[config.mk]
export PLATFORM = asap7
export DESIGN_NAME = ps2_host_tx
export DESIGN_NICKNAME = d
export VERILOG_FILES = /design/src/rtl/ps2_host_tx.sv
export SDC_FILE = /design/constraint.sdc
export NUM_CORES = 1
export LEC_CHECK = 0
export BUFFER_PORTS_ARGS = -buffer_cell BUFx2_ASAP7_75t_R
export CELL_PAD_IN_SITES_DETAIL_PLACEMENT = 1
export CELL_PAD_IN_SITES_GLOBAL_PLACEMENT = 1
export CORE_ASPECT_RATIO = 0.5
export CORE_UTILIZATION = 53
export CORNER = BC
export DETAILED_ROUTE_END_ITERATION = 10
export PLACE_DENSITY_LB_ADDON = 0.1
export SLEW_MARGIN = 20
export SYNTH_ARGS = -nofsm -noshare
export SYNTH_HDL_FRONTEND = slang
export SYNTH_SLANG_ARGS = --single-unit
[constraint.sdc]
# times in ps, capacitances in fF
create_clock -name clk -period 635 [get_ports clk]
set_input_delay 95.25 -clock clk [delete_from_list [all_inputs] [get_ports clk]]
set_output_delay 95.25 -clock clk [all_outputs]
set_load 3 [all_outputs]
[src/rtl/ps2_host_tx.sv]
// ps2_host_tx: host-to-device PS/2 command transmitter.
// Drives the shared clock/data lines through open-drain enables.
module ps2_host_tx #(
  parameter int CLKFREQ_KHZ = 16000,
  parameter int INHIBIT_US  = 120,
  parameter int TIMEOUT_US  = 15000,
  parameter int FILTER_LEN  = 8
) (
  input  logic       clk,
  input  logic       reset_n,
  input  logic [7:0] tx_data,
  input  logic       tx_start,
  output logic       tx_busy,
  output logic       tx_done,
  output logic       tx_error,
  output logic       rx_inhibit,
  input  logic       ps2clk_in,
  input  logic       ps2dat_in,
  output logic       ps2clk_oe,
  output logic       ps2dat_oe
);

  localparam int INH_CNT = CLKFREQ_KHZ * INHIBIT_US / 1000;
  localparam int TO_CNT  = CLKFREQ_KHZ * TIMEOUT_US / 1000;
  localparam int CMAX    = (TO_CNT > INH_CNT) ? TO_CNT : INH_CNT;
  localparam int CW      = $clog2(CMAX + 1);

  // cnt starts at 1 on acceptance so the clock is held exactly INH_CNT cycles
  localparam logic [CW-1:0] INH_LAST = CW'(INH_CNT - 1);
  // the error pulse lands TO_CNT cycles after the clock is released
  localparam logic [CW-1:0] TO_LAST  = CW'(TO_CNT - 2);

  typedef enum logic [2:0] {
    S_IDLE,
    S_INHIBIT,
    S_REQ,
    S_BITS,
    S_ACK,
    S_WAITIDLE,
    S_DONE,
    S_ERROR
  } state_t;

  state_t                state;
  logic [1:0]            clk_sync;
  logic [1:0]            dat_sync;
  logic [FILTER_LEN-1:0] clk_hist;
  logic [FILTER_LEN-1:0] dat_hist;
  logic                  clk_f;
  logic                  dat_f;
  logic                  clk_f_d;
  logic                  fall;
  logic                  to_hit;
  logic [9:0]            frame;
  logic [3:0]            bitcnt;
  logic [CW-1:0]         cnt;

  assign fall       = clk_f_d & ~clk_f;
  assign to_hit     = (cnt == TO_LAST);
  assign rx_inhibit = tx_busy;

  // two-flop synchronisers feeding a sample history per line
  always_ff @(posedge clk) begin
    if (!reset_n) begin
      clk_sync <= '1;
      dat_sync <= '1;
      clk_hist <= '1;
      dat_hist <= '1;
    end else begin
      clk_sync <= {clk_sync[0], ps2clk_in};
      dat_sync <= {dat_sync[0], ps2dat_in};
      clk_hist <= {clk_hist[FILTER_LEN-2:0], clk_sync[1]};
      dat_hist <= {dat_hist[FILTER_LEN-2:0], dat_sync[1]};
    end
  end

  // a level is accepted only once the whole history agrees
  always_ff @(posedge clk) begin
    if (!reset_n) begin
      clk_f   <= 1'b1;
      dat_f   <= 1'b1;
      clk_f_d <= 1'b1;
    end else begin
      if (&clk_hist)
        clk_f <= 1'b1;
      else if (~|clk_hist)
        clk_f <= 1'b0;
      if (&dat_hist)
        dat_f <= 1'b1;
      else if (~|dat_hist)
        dat_f <= 1'b0;
      clk_f_d <= clk_f;
    end
  end

  // transmit sequencer with registered line enables and status
  always_ff @(posedge clk) begin
    if (!reset_n) begin
      state     <= S_IDLE;
      tx_busy   <= 1'b0;
      tx_done   <= 1'b0;
      tx_error  <= 1'b0;
      ps2clk_oe <= 1'b0;
      ps2dat_oe <= 1'b0;
      frame     <= '0;
      bitcnt    <= '0;
      cnt       <= '0;
    end else begin
      tx_done  <= 1'b0;
      tx_error <= 1'b0;
      unique case (state)
        S_IDLE: begin
          ps2clk_oe <= 1'b0;
          ps2dat_oe <= 1'b0;
          if (tx_start) begin
            frame     <= {1'b1, ~^tx_data, tx_data};
            tx_busy   <= 1'b1;
            ps2clk_oe <= 1'b1;
            cnt       <= CW'(1);
            state     <= S_INHIBIT;
          end
        end
        S_INHIBIT: begin
          cnt <= cnt + 1'b1;
          if (cnt >= INH_LAST) begin
            ps2dat_oe <= 1'b1;
            state     <= S_REQ;
          end
        end
        S_REQ: begin
          ps2clk_oe <= 1'b0;
          bitcnt    <= '0;
          cnt       <= '0;
          state     <= S_BITS;
        end
        S_BITS: begin
          if (fall) begin
            ps2dat_oe <= ~frame[0];
            frame     <= {1'b0, frame[9:1]};
            bitcnt    <= bitcnt + 1'b1;
            cnt       <= '0;
            if (bitcnt == 4'd9)
              state <= S_ACK;
          end else if (to_hit) begin
            state <= S_ERROR;
          end else begin
            cnt <= cnt + 1'b1;
          end
        end
        S_ACK: begin
          if (fall) begin
            cnt   <= '0;
            state <= dat_f ? S_ERROR : S_WAITIDLE;
          end else if (to_hit) begin
            state <= S_ERROR;
          end else begin
            cnt <= cnt + 1'b1;
          end
        end
        S_WAITIDLE: begin
          if (clk_f && dat_f)
            state <= S_DONE;
          else if (to_hit)
            state <= S_ERROR;
          else
            cnt <= cnt + 1'b1;
        end
        S_DONE: begin
          tx_done <= 1'b1;
          tx_busy <= 1'b0;
          state   <= S_IDLE;
        end
        S_ERROR: begin
          ps2clk_oe <= 1'b0;
          ps2dat_oe <= 1'b0;
          tx_error  <= 1'b1;
          tx_busy   <= 1'b0;
          state     <= S_IDLE;
        end
        default: state <= S_IDLE;
      endcase
    end
  end

endmodule

### After elaboration in Yosys (flattened, before gate mapping)

Cells that the tools add are included.

* register bits: 63
* input port bits: 13
* output and inout port bits: 6
* logic and storage cells: 90

* add/sub/neg operators: 2
* $lt $le $gt $ge: 1
* equal/unequal tests: 14
* muxes and demuxes: 28
* bitwise gates (word level): 4
* reduce and logical (&&, ||, !) cells: 25

Operator list (count)
* $pmux W18 S5: 1
* $mux W18: 4
* $mux W3: 7
* $pmux W3 S7: 1
* $mux W10: 2
* $pmux W10 S2: 1
* $add A18 B1 Y18 const B: 1
* $eq A18 B18 Y1 const B: 1
* $ge A18 B11 Y1 const B: 1
* $reduce_and A8 Y1: 2
* $reduce_or A8 Y1: 2
* $eq A3 B3 Y1 const B: 4
* $reduce_and A3 Y1: 4
* $reduce_or A2 Y1: 6
* $ne A2 B2 Y1 const B: 4
* $pmux W4 S2: 1
* $reduce_bool A2 Y1: 4
* $reduce_xnor A8 Y1: 1
* $eq A3 B2 Y1 const B: 2
* $mux W1: 6
* $reduce_bool A5 Y1: 1
* $add A4 B1 Y4 const B: 1
* $eq A4 B4 Y1 const B: 1
* $mux W4: 1
* 11 further kinds: 15

### Longest topological paths before layout

Gate-level depths: netlist of the first run.

* word-level depth: 4
* depth in mapped cells: 8
* mapped depth without buffers: 6

### Worst setup path after synthesis of the first run

No wires, ideal clock.

* path kind: input port to flip-flop
* start: input tx_start
* end: register cnt[12]
* data arrival time: 214.6 ps
* data required time: 620.0 ps
* path slack: 405.4 ps
* cell stages on the path: 6
* path buffers: 1
* cell sequence: OA221x2 > NAND2x1 > BUFx3 > OR4x1 > XOR2x2 > AND2x2

* longest elaborated chain between the ends: 2

Ends and longest elaborated chain
* start: declaration: line 12 `input logic tx_start,`
* $ne A2 B2 Y1 (no line)
* $reduce_and A3 Y1 (no line)
* end signal: assignment: line 124 `cnt <= cnt + 1'b1;`
* end signal: assignment: line 147 `cnt <= cnt + 1'b1;`
* end signal: assignment: line 157 `cnt <= cnt + 1'b1;`
* end: declaration: line 56 `logic [CW-1:0] cnt;`

Every way passes these cells.
A chain may end at the register's enable or synchronous reset.

### Final worst setup path of the first run

* start: register state[1]
* end: register cnt[14]

* longest elaborated chain between the ends: 4
* elaborated cells between the ends (all ways): 12
* classes of those cells: eq/ne: 7; mux: 1; reduce/logical: 4

Ends and longest elaborated chain
* start: declaration: line 44 `state_t state;`
* start signal: assignment: line 153 `state <= dat_f ? S_ERROR : S_WAITIDLE;`
* $eq A3 B3 Y1 / $eq A3 B2 Y1 (equally long branches): line 111 `unique case (state)`
* $reduce_or A2 Y1 (no line)
* $reduce_bool A5 Y1 (no line)
* $reduce_and A3 Y1 (no line)

Several ways; a longest one is shown, not always the timed one.

==> results.cfg, run 1 <==
[clocking]
cts_tree = built
clk_pin_slew_worst_paths_ps = 18
clock_sinks = 63
h-tree-depth = 3
cts_hold_buf = 0
cts_inserted_buffers = 9
postCtsSetupBuffers = 0
clock_latency_ps = 47
clockBufferDepth = 2
cts_resized = 0
root_buffer = BUFx4

[detailed_routing]
initialDrtViolationCount = 77
wl_per_cell_um = 1.82
totalWireLength_um = 705
drc = 0
drt-vias-per-instance = 7.06
vias = 2731
ant_nets = 0
first_pass_iters = 4

[timing]
fin_ws_ps = 370
fmaxAchievable_mhz = 3780
tightest_slew_ps = 149
slew_violations = 0
fin_skew_ps = 2.55
rsz0062_at_grt = no
fin_crit_ps = 265
fin_setup_tns_ps = 0
period_share_pct = 41.7
setup_viol = 0
hold_viol = 0
maxSlewHeadroom_pct = 53.6

[yosys]
synth.avg_cell_area_um2 = 0.136
syn_nets = 338
synth_area_leader_cell = DFFHQNx1
synth_top_area_share_pct = 41.6
synth_fa_ha_area_share_pct = 0
ys_warn_count = 1
synth_area_leaders = DFFHQNx1, NAND2x1, OAI21x1
netlist_area_um2 = 44.1
synth_compound_area_share_pct = 16.0
synth_xor_area_share_pct = 7.70
synth_comb_area_leader = simple AND/OR/NAND/NOR gates
netlist-cell-type-count = 33
syn_inst = 325
ys_seq_area_share_pct = 41.6
ys_seq_elements = 63
synthSimpleGateAreaFrac_pct = 29.0

[placed_design]
dpl.hpwl_um = 494
place_area_um2 = 45.4
dp_cells = 371
post-place-ws_ps = 361
port_buffers = 18
finalWeightedCongestion = 0.521

[final_layout]
num_antenna_cells = 0
fin_area_um2 = 47.0
fill_cells = 569
stdcell_count = 387
mostFrequentLayoutCells = DFFHQNx1, NAND2x1, INVx1
drive_gt1_share_pct = 30.8
final_common_cell = DFFHQNx1
regArea_um2 = 18.4
area_growth_pct = 6.54
multi_input_comb_area_um2 = 23.3
fin_nets = 349

[pwr]
power_density_nw_per_um2 = 8960
peakVddDrop_mv = 2.75
leakage_nw = 29.5

[setup_path]
end_kind = flip-flop
required_ps = 675
cp.arrival_ps = 304
crit_type = flip-flop to flip-flop
path_max_fanout = 16
cp-start-kind = flip-flop

[global_route]
use_m3_pct = 15.1
grt_max_degree = 49
grt_pass1_wl_mm = 1.20
grt_use_m2_pct = 15.5
grt_usage_pct = 7.45
gr-total-overflow = 0
busiest_layer = M2
grt_pass1_vias = 2706
grt.m4_usage_pct = 3.54

[floorplan]
start_util_pct = 55.3
die_y_um = 8.45
die_width_um = 14.9
num_io_pins = 19
dieArea_um2 = 126
coreArea_um2 = 79.8
rows = 23

[job]
maxCapViolations = 0

[run_status]
status = finished, final reports clean

[hold_path]
hold_class = flip-flop to flip-flop
-- final cells by class --
class	count	share of cell area (%)
clock buffer	9	1.95
tap	46	2.85
clock inverter	7	1.49
inverter	25	2.36
multi-input combinational	219	49.5
timing repair buffer	18	2.79
sequential	63	39.1
-- where the power goes --
part / leakage (nW) / internal, W / switching [W] / total, W
Combinational: 18.8 / 0.0000599 / 0.0000616 / 0.000122
Clock: 1.24 / 0.0000425 / 0.0000667 / 0.000109
Sequential: 9.44 / 0.000171 / 0.0000195 / 0.000191
Total: 29.5 / 0.000274 / 0.000148 / 0.000421
-- per-layer routing --
layer	wire length (µm)	share of wire, %
M2	304	43
M3	346	49
M4	40	5.7
M5	14	2.0
M6	0	0
M7	0	0
-- kinds of logic (layout without fill, tap and decap cells) --
family,Yosys count,after routing
and+or+nand+nor,137,137
DFF,63,63
AOI/OAI and AO/OA,61,61
buffers and inverters,43,59
xor gates and xnor gates,21,21
-- metrics by stage --
step / utilization (%) / hold WS [ps] / total power, W
2_1_floorplan: - / 30.4 / 0.000308
3_3_place_gp: 56.9 / 30.6 / 0.000316
3_5_place_dp: 56.9 / 31.2 / 0.000318
4_1_cts: 58.9 / 31.3 / 0.000424
5_1_grt: 58.9 / 31.5 / 0.000435
6_report: 58.9 / 31.0 / 0.000421
-- state kept, by name, indices dropped and copies added, names as in the netlist, 2 cells and up --
name and flops:
cnt 18, frame 10, clk_hist 8, dat_hist 8, bitcnt 4, state 3
clk_sync 2, dat_sync 2
-- worst max-delay path, stage by stage, from the launching register on --
cell and delay (ps):
DFFHQNx1 75, OA31x2 40, OA221x2 32, NAND2x1 35, OR5x1 29, XOR2x2 24
OA211x2 19
-- final timing paths --
kind,startpoint,slack (ps),cells past startpoint,to
setup reg to reg,state[1]$_SDFFE_PN0P_,370,6,cnt[14]$_SDFFE_PN0P_
hold / removal,clk_sync[1]$_SDFF_PN1_,31,1,clk_hist[0]$_SDFF_PN1_
setup / recovery,state[1]$_SDFFE_PN0P_,370,6,cnt[14]$_SDFFE_PN0P_
hold reg to reg,clk_sync[1]$_SDFF_PN1_,31,1,clk_hist[0]$_SDFF_PN1_
-- Yosys cell counts (all sizes together) --
cell type / n
AND2: 19
OA31: 2
BUF: 18
DFFHQN: 63
OR5: 5
AO32: 1
AOI21: 5
OA21: 6
AND3: 17
OA211: 13
AND4: 5
NAND2: 45
NAND3: 2
AO21: 14
AO221: 1
INV: 25
XNOR2: 13
AND5: 3
AOI22: 1
OR4: 15
NOR2: 6
OA221: 1
OR2: 9
OR3: 11
XOR2: 8
AOI211: 1
OAI21: 16
Power figures use the tool's default switching activity.
==> run 2: changes to the inputs <==
--- a/config.mk
+++ b/config.mk
@@ -5,11 +5,12 @@
 export SDC_FILE = /design/constraint.sdc
 export NUM_CORES = 1
 export LEC_CHECK = 0
+export ABC_AREA = 1
 export BUFFER_PORTS_ARGS = -buffer_cell BUFx2_ASAP7_75t_R
 export CELL_PAD_IN_SITES_DETAIL_PLACEMENT = 1
 export CELL_PAD_IN_SITES_GLOBAL_PLACEMENT = 1
 export CORE_ASPECT_RATIO = 0.5
-export CORE_UTILIZATION = 53
+export CORE_UTILIZATION = 44
 export CORNER = BC
 export DETAILED_ROUTE_END_ITERATION = 10
 export PLACE_DENSITY_LB_ADDON = 0.1
==> constraint.sdc (replaced) <==
# times in ps, capacitances in fF
create_clock -name clk -period 237 [get_ports clk]
set_input_delay 35.55 -clock clk [delete_from_list [all_inputs] [get_ports clk]]
set_output_delay 35.55 -clock clk [all_outputs]
set_load 3 [all_outputs]
==> results.cfg, run 2 <==
[run_status]
status = finished, final reports clean

[detailed_routing]
routedLengthm2_um = 442
drt-vias-per-instance = 6.73
first_pass_iters = 3
wl_per_cell_um = 1.94
wl_m3_um = 483
initialDrtViolationCount = 64
ant_nets = 0
drc = 0
vias = 3417
dr_wl_m4_um = 40
totalWireLength_um = 987

[floorplan]
rows = 28
start_util_pct = 45.3
coreArea_um2 = 117
dieArea_um2 = 171
num_io_pins = 19
die_width_um = 17.5
die_y_um = 9.76

[placed_design]
dpl.hpwl_um = 777
port_buffers = 18
finalWeightedCongestion = 0.572
place_area_um2 = 55.4

[timing]
tightest_slew_ps = 70.6
fin_crit_ps = 225
maxSlewHeadroom_pct = 77.9
setup_viol = 0
rsz0062_at_grt = no
period_share_pct = 94.9
slew_violations = 0
fin_skew_ps = 3.05
fmaxAchievable_mhz = 4440
fin_setup_tns_ps = 0
hold_viol = 0

[clocking]
clock_sinks = 63
cts_resized = 0
clockBufferDepth = 2
root_buffer = BUFx4
clock_latency_ps = 47
cts_tree = built
h-tree-depth = 3
clk_pin_slew_worst_paths_ps = 19
cts_inserted_buffers = 9

[yosys]
synth_area_leaders = DFFHQNx1, NAND2x1, NOR2x1
synth_most_common_cell = NAND2x1
syn_nets = 434
synth_area_leader_cell = DFFHQNx1
ys_warn_count = 1
synth_top_area_share_pct = 34.7
ys_seq_elements = 63
syn_inst = 421
netlist_area_um2 = 52.9
netlist-cell-type-count = 30
ys_seq_area_share_pct = 34.7
ys_top_cells_by_count = NAND2x1, DFFHQNx1, NOR2x1, INVx1, AOI21x1
synth.avg_cell_area_um2 = 0.126
synth-main-ff-cell = DFFHQNx1
ys_async_sr_fraction_pct = 0

[global_route]
grt_max_degree = 22
grt_pass1_wl_mm = 1.62
gr-total-overflow = 0
grt_pass1_vias = 3431
grt_usage_pct = 7.42

[final_layout]
fin_area_um2 = 58.1
largest_register = cnt
area_growth_pct = 9.69
top_regs = cnt: 18 flops, frame: 10 flops
fill_cells = 781
fin_nets = 461
num_antenna_cells = 0
largest_reg_flops = 18
mostFrequentLayoutCells = NAND2x1, DFFHQNx1, NOR2x1
fin_util_pct = 49.7
drive_gt1_share_pct = 25.7
final_common_cell = NAND2x1

[setup_path]
cp_slowest_stage_delay_ps = 60
end_kind = flip-flop
crit_type = flip-flop to flip-flop
path_max_fanout = 8
path_cells = NAND2x2, NOR2x2, NAND2x2, OAI21x1, BUFx3, OR4x1, AOI21x1
cp.arrival_ps = 259
slowest_stage = DFFHQNx1
path_buf_inv = 1
path_delay_family = simple AND/OR/NAND/NOR gates
required_ps = 271
crit_top_cell = NAND2x2
cp-start-kind = flip-flop

[pwr]
power_density_nw_per_um2 = 21400
leakage_nw = 35.3
peakVddDrop_mv = 4.84

[job]
maxCapViolations = 0

[hold_path]
hold_class = primary input to flip-flop
==> run 2: tightest hold or removal path: stages <==
cell and delay [ps]:
BUFx2 10, BUFx2 12, OR2x2 15
==> run 2: cells by family (layout without fill, tap and decap cells) <==
logic type / after synthesis / after routing / synth area share [%]
buffers and inverters: 66 / 97 / 7.52
AO/OA/AOI/OAI: 88 / 88 / 18.3
flip-flops: 63 / 63 / 34.7
AND/OR/NAND/NOR: 195 / 195 / 36.7
XOR/XNOR: 9 / 9 / 2.73
==> run 2: worst paths after layout <==
path / depth (start not counted) / to / slack, ps / start
setup / recovery: 7 / cnt[11]$_SDFFE_PN0P_ / 12 / state[1]$_SDFFE_PN0P_
hold / removal: 3 / clk_sync[0]$_SDFF_PN1_ / 13 / ps2clk_in
setup reg to reg: 7 / cnt[11]$_SDFFE_PN0P_ / 12 / state[1]$_SDFFE_PN0P_
hold reg to reg: 1 / dat_hist[0]$_SDFF_PN1_ / 31 / dat_sync[1]$_SDFF_PN1_
==> run 2: layer usage <==
metal	global-route usage, %	part of all wire (%)	vias up
M1	-	-	1415
M2	17.2	45	1889
M3	14.5	49	86
M4	2.59	4.1	27
M5	1.68	2.1	0
M6	0	0	0
M7	0	0	-
==> run 2: layout make-up <==
class	count	area [µm²]	area share (%)
Multi-Input combinational cell	292	30.6	52.7
Clock buffer	12	2.23	3.84
Inverter	48	2.26	3.89
Sequential cell	63	18.4	31.6
Timing Repair Buffer	34	2.68	4.62
Clock inverter	3	0.306	0.527
Tap cell	56	1.63	2.81
==> run 2: what timing repair did <==
item                      in CTS  in global routing
hold buffers                   2                  0
setup buffers                  0                  0
hold endpoints to repair       2                  0
==> run 2: per-stage QoR <==
stage | total power [W] | setup WS, ps | instances | hold slack [ps]
detailed placement | 0.000821 | 15.7 | 491 | 30.8
floorplan | 0.000779 | 42.5 | 421 | 30.4
CTS | 0.00125 | 15.6 | 508 | 11.3
global route | 0.00128 | 6.16 | 508 | 10.3
global placement | 0.000817 | 20.9 | 491 | 30.9
finish | 0.00124 | 12.0 | 508 | 12.6
==> run 2: report_power, final <==
part | total [W] | internal, W | switching, W
registers | 0.000468 | 0.000443 | 0.0000252
logic | 0.000337 | 0.000131 | 0.000206
clock network | 0.000437 | 0.000268 | 0.000169
total | 0.00124 | 0.000842 | 0.000400
==> run 3: changes to the inputs <==
--- a/config.mk
+++ b/config.mk
@@ -10,7 +10,7 @@
 export CELL_PAD_IN_SITES_DETAIL_PLACEMENT = 1
 export CELL_PAD_IN_SITES_GLOBAL_PLACEMENT = 1
 export CORE_ASPECT_RATIO = 0.5
-export CORE_UTILIZATION = 44
+export CORE_UTILIZATION = 35
 export CORNER = BC
 export DETAILED_ROUTE_END_ITERATION = 10
 export PLACE_DENSITY_LB_ADDON = 0.1
==> results.cfg, run 3 (synthesis gave the netlist of run 2 again) <==
[global_route]
busiest_layer = M2
grt_pass1_wl_mm = 1.65
grt_max_degree = 23
use_m3_pct = 12.6
grt.m4_usage_pct = 2.58
grt_pass1_vias = 3342
grt_usage_pct = 6.40
gr-total-overflow = 0
grt_use_m2_pct = 14.3

[timing]
fmaxAchievable_mhz = 4500
period_share_pct = 93.8
hold_viol = 0
rsz0062_at_grt = no
maxSlewHeadroom_pct = 77.7
setup_viol = 0
fin_setup_tns_ps = 0
fin_skew_ps = 3.64
fin_crit_ps = 222
slew_violations = 0
tightest_slew_ps = 71.2

[final_layout]
fin_util_pct = 39.7
fin_nets = 460
largest_reg_flops = 18
mostFrequentLayoutCells = NAND2x1, DFFHQNx1, NOR2x1
area_growth_pct = 8.68
final_common_cell = NAND2x1
num_antenna_cells = 0
top_regs = cnt: 18 flops, frame: 10 flops
largest_register = cnt
fill_cells = 883
drive_gt1_share_pct = 25.7

[pwr]
power_density_nw_per_um2 = 19800
leakage_nw = 34.5
peakVddDrop_mv = 4.40

[detailed_routing]
totalWireLength_mm = 1.02
vias = 3429
ant_nets = 0
wl_per_cell_um = 1.98
drc = 0
drt-vias-per-instance = 6.67
initialDrtViolationCount = 28
first_pass_iters = 3

[clocking]
clock_sinks = 63
clock_latency_ps = 48
clk_pin_slew_worst_paths_ps = 18
postCtsSetupBuffers = 0
cts_tree = built
cts_inserted_buffers = 9
root_buffer = BUFx4
h-tree-depth = 3
clockBufferDepth = 2

[setup_path]
required_ps = 273
end_kind = flip-flop
cp.arrival_ps = 258
crit_type = flip-flop to flip-flop
cp-start-kind = flip-flop
path_max_fanout = 8

[job]
maxCapViolations = 0

[placed_design]
dpl.hpwl_um = 788
port_buffers = 18
finalWeightedCongestion = 0.532

[floorplan]
rows = 31
die_y_um = 10.7
die_width_um = 19.4
coreArea_um2 = 145
dieArea_um2 = 207
start_util_pct = 36.5
num_io_pins = 19

[run_status]
status = finished, final reports clean

[hold_path]
hold_class = primary input to flip-flop
[run 3: changes by cell type in the layout (fill, tap and decap cells not counted)]
cell / change
BUFx24: -3
BUFx12: +2
BUFx3: -2
BUFx2: +1
BUFx4f: +1
BUFx6f: +1
INVx3: +1
INVx5: -1
[run 3: final timing paths]
kind / depth (start not counted) / endpoint / slack, ps / startpoint
max: 7 / cnt[11]$_SDFFE_PN0P_ / 15 / state[1]$_SDFFE_PN0P_
min: 3 / clk_sync[0]$_SDFF_PN1_ / 13 / ps2clk_in
max reg2reg: 7 / cnt[11]$_SDFFE_PN0P_ / 15 / state[1]$_SDFFE_PN0P_
min reg2reg: 1 / dat_sync[1]$_SDFF_PN1_ / 30 / dat_sync[0]$_SDFF_PN1_
[run 3: critical path: stages (launching register included)]
cell and delay, ps:
DFFHQNx1 60, NAND2x2 27, NOR2x2 16, NAND2x2 16, OAI21x1 24, BUFx3 28, OR4x1 27, AOI21x1 9
[run 3: final cells by class]
| cell class | count | area (µm²) | share of cell area (%) |
|---|---|---|---|
| flip-flops and latches | 63 | 18.4 | 31.9 |
| repair buffers | 33 | 2.65 | 4.61 |
| inverters | 48 | 2.26 | 3.93 |
| multi-input cells | 292 | 30.6 | 53.2 |
| well taps | 62 | 1.81 | 3.14 |
| clock buffers | 13 | 1.57 | 2.74 |
| clock inverters | 3 | 0.277 | 0.482 |
[run 3: report_power, final]
| part | switching, W | internal [W] | leakage, nW | total [W] |
|---|---|---|---|---|
| combinational | 0.000205 | 0.000130 | 23.5 | 0.000335 |
| sequential | 0.0000249 | 0.000444 | 9.44 | 0.000469 |
| clock | 0.000163 | 0.000171 | 1.48 | 0.000334 |
[run 3: stage by stage]
stage          hold WS (ps)  cell area, µm²  power [W]  instances  worst slack (ps)
2_1_floorplan          30.4            52.9   0.000779        421              42.5
3_3_place_gp           31.0            55.5   0.000819        496              21.5
3_5_place_dp           31.3            55.5   0.000821        496              17.3
4_1_cts                10.7            57.5    0.00115        514              16.0
5_1_grt                9.90            57.5    0.00117        514              7.86
6_report               12.7            57.5    0.00114        514              14.7
[run 3: routing by layer]
metal | vias to the layer above | wire (µm)
M1 | 1414 | -
M2 | 1883 | 454
M3 | 107 | 480
M4 | 25 | 59
M5 | 0 | 22
M6 | 0 | 0
M7 | - | 0
[run 3: what timing repair did]
item | 4_1_cts | 5_1_grt
hold endpoints to repair | 2 | 0
gates resized for setup | 0 | 0
hold buffers | 2 | 0
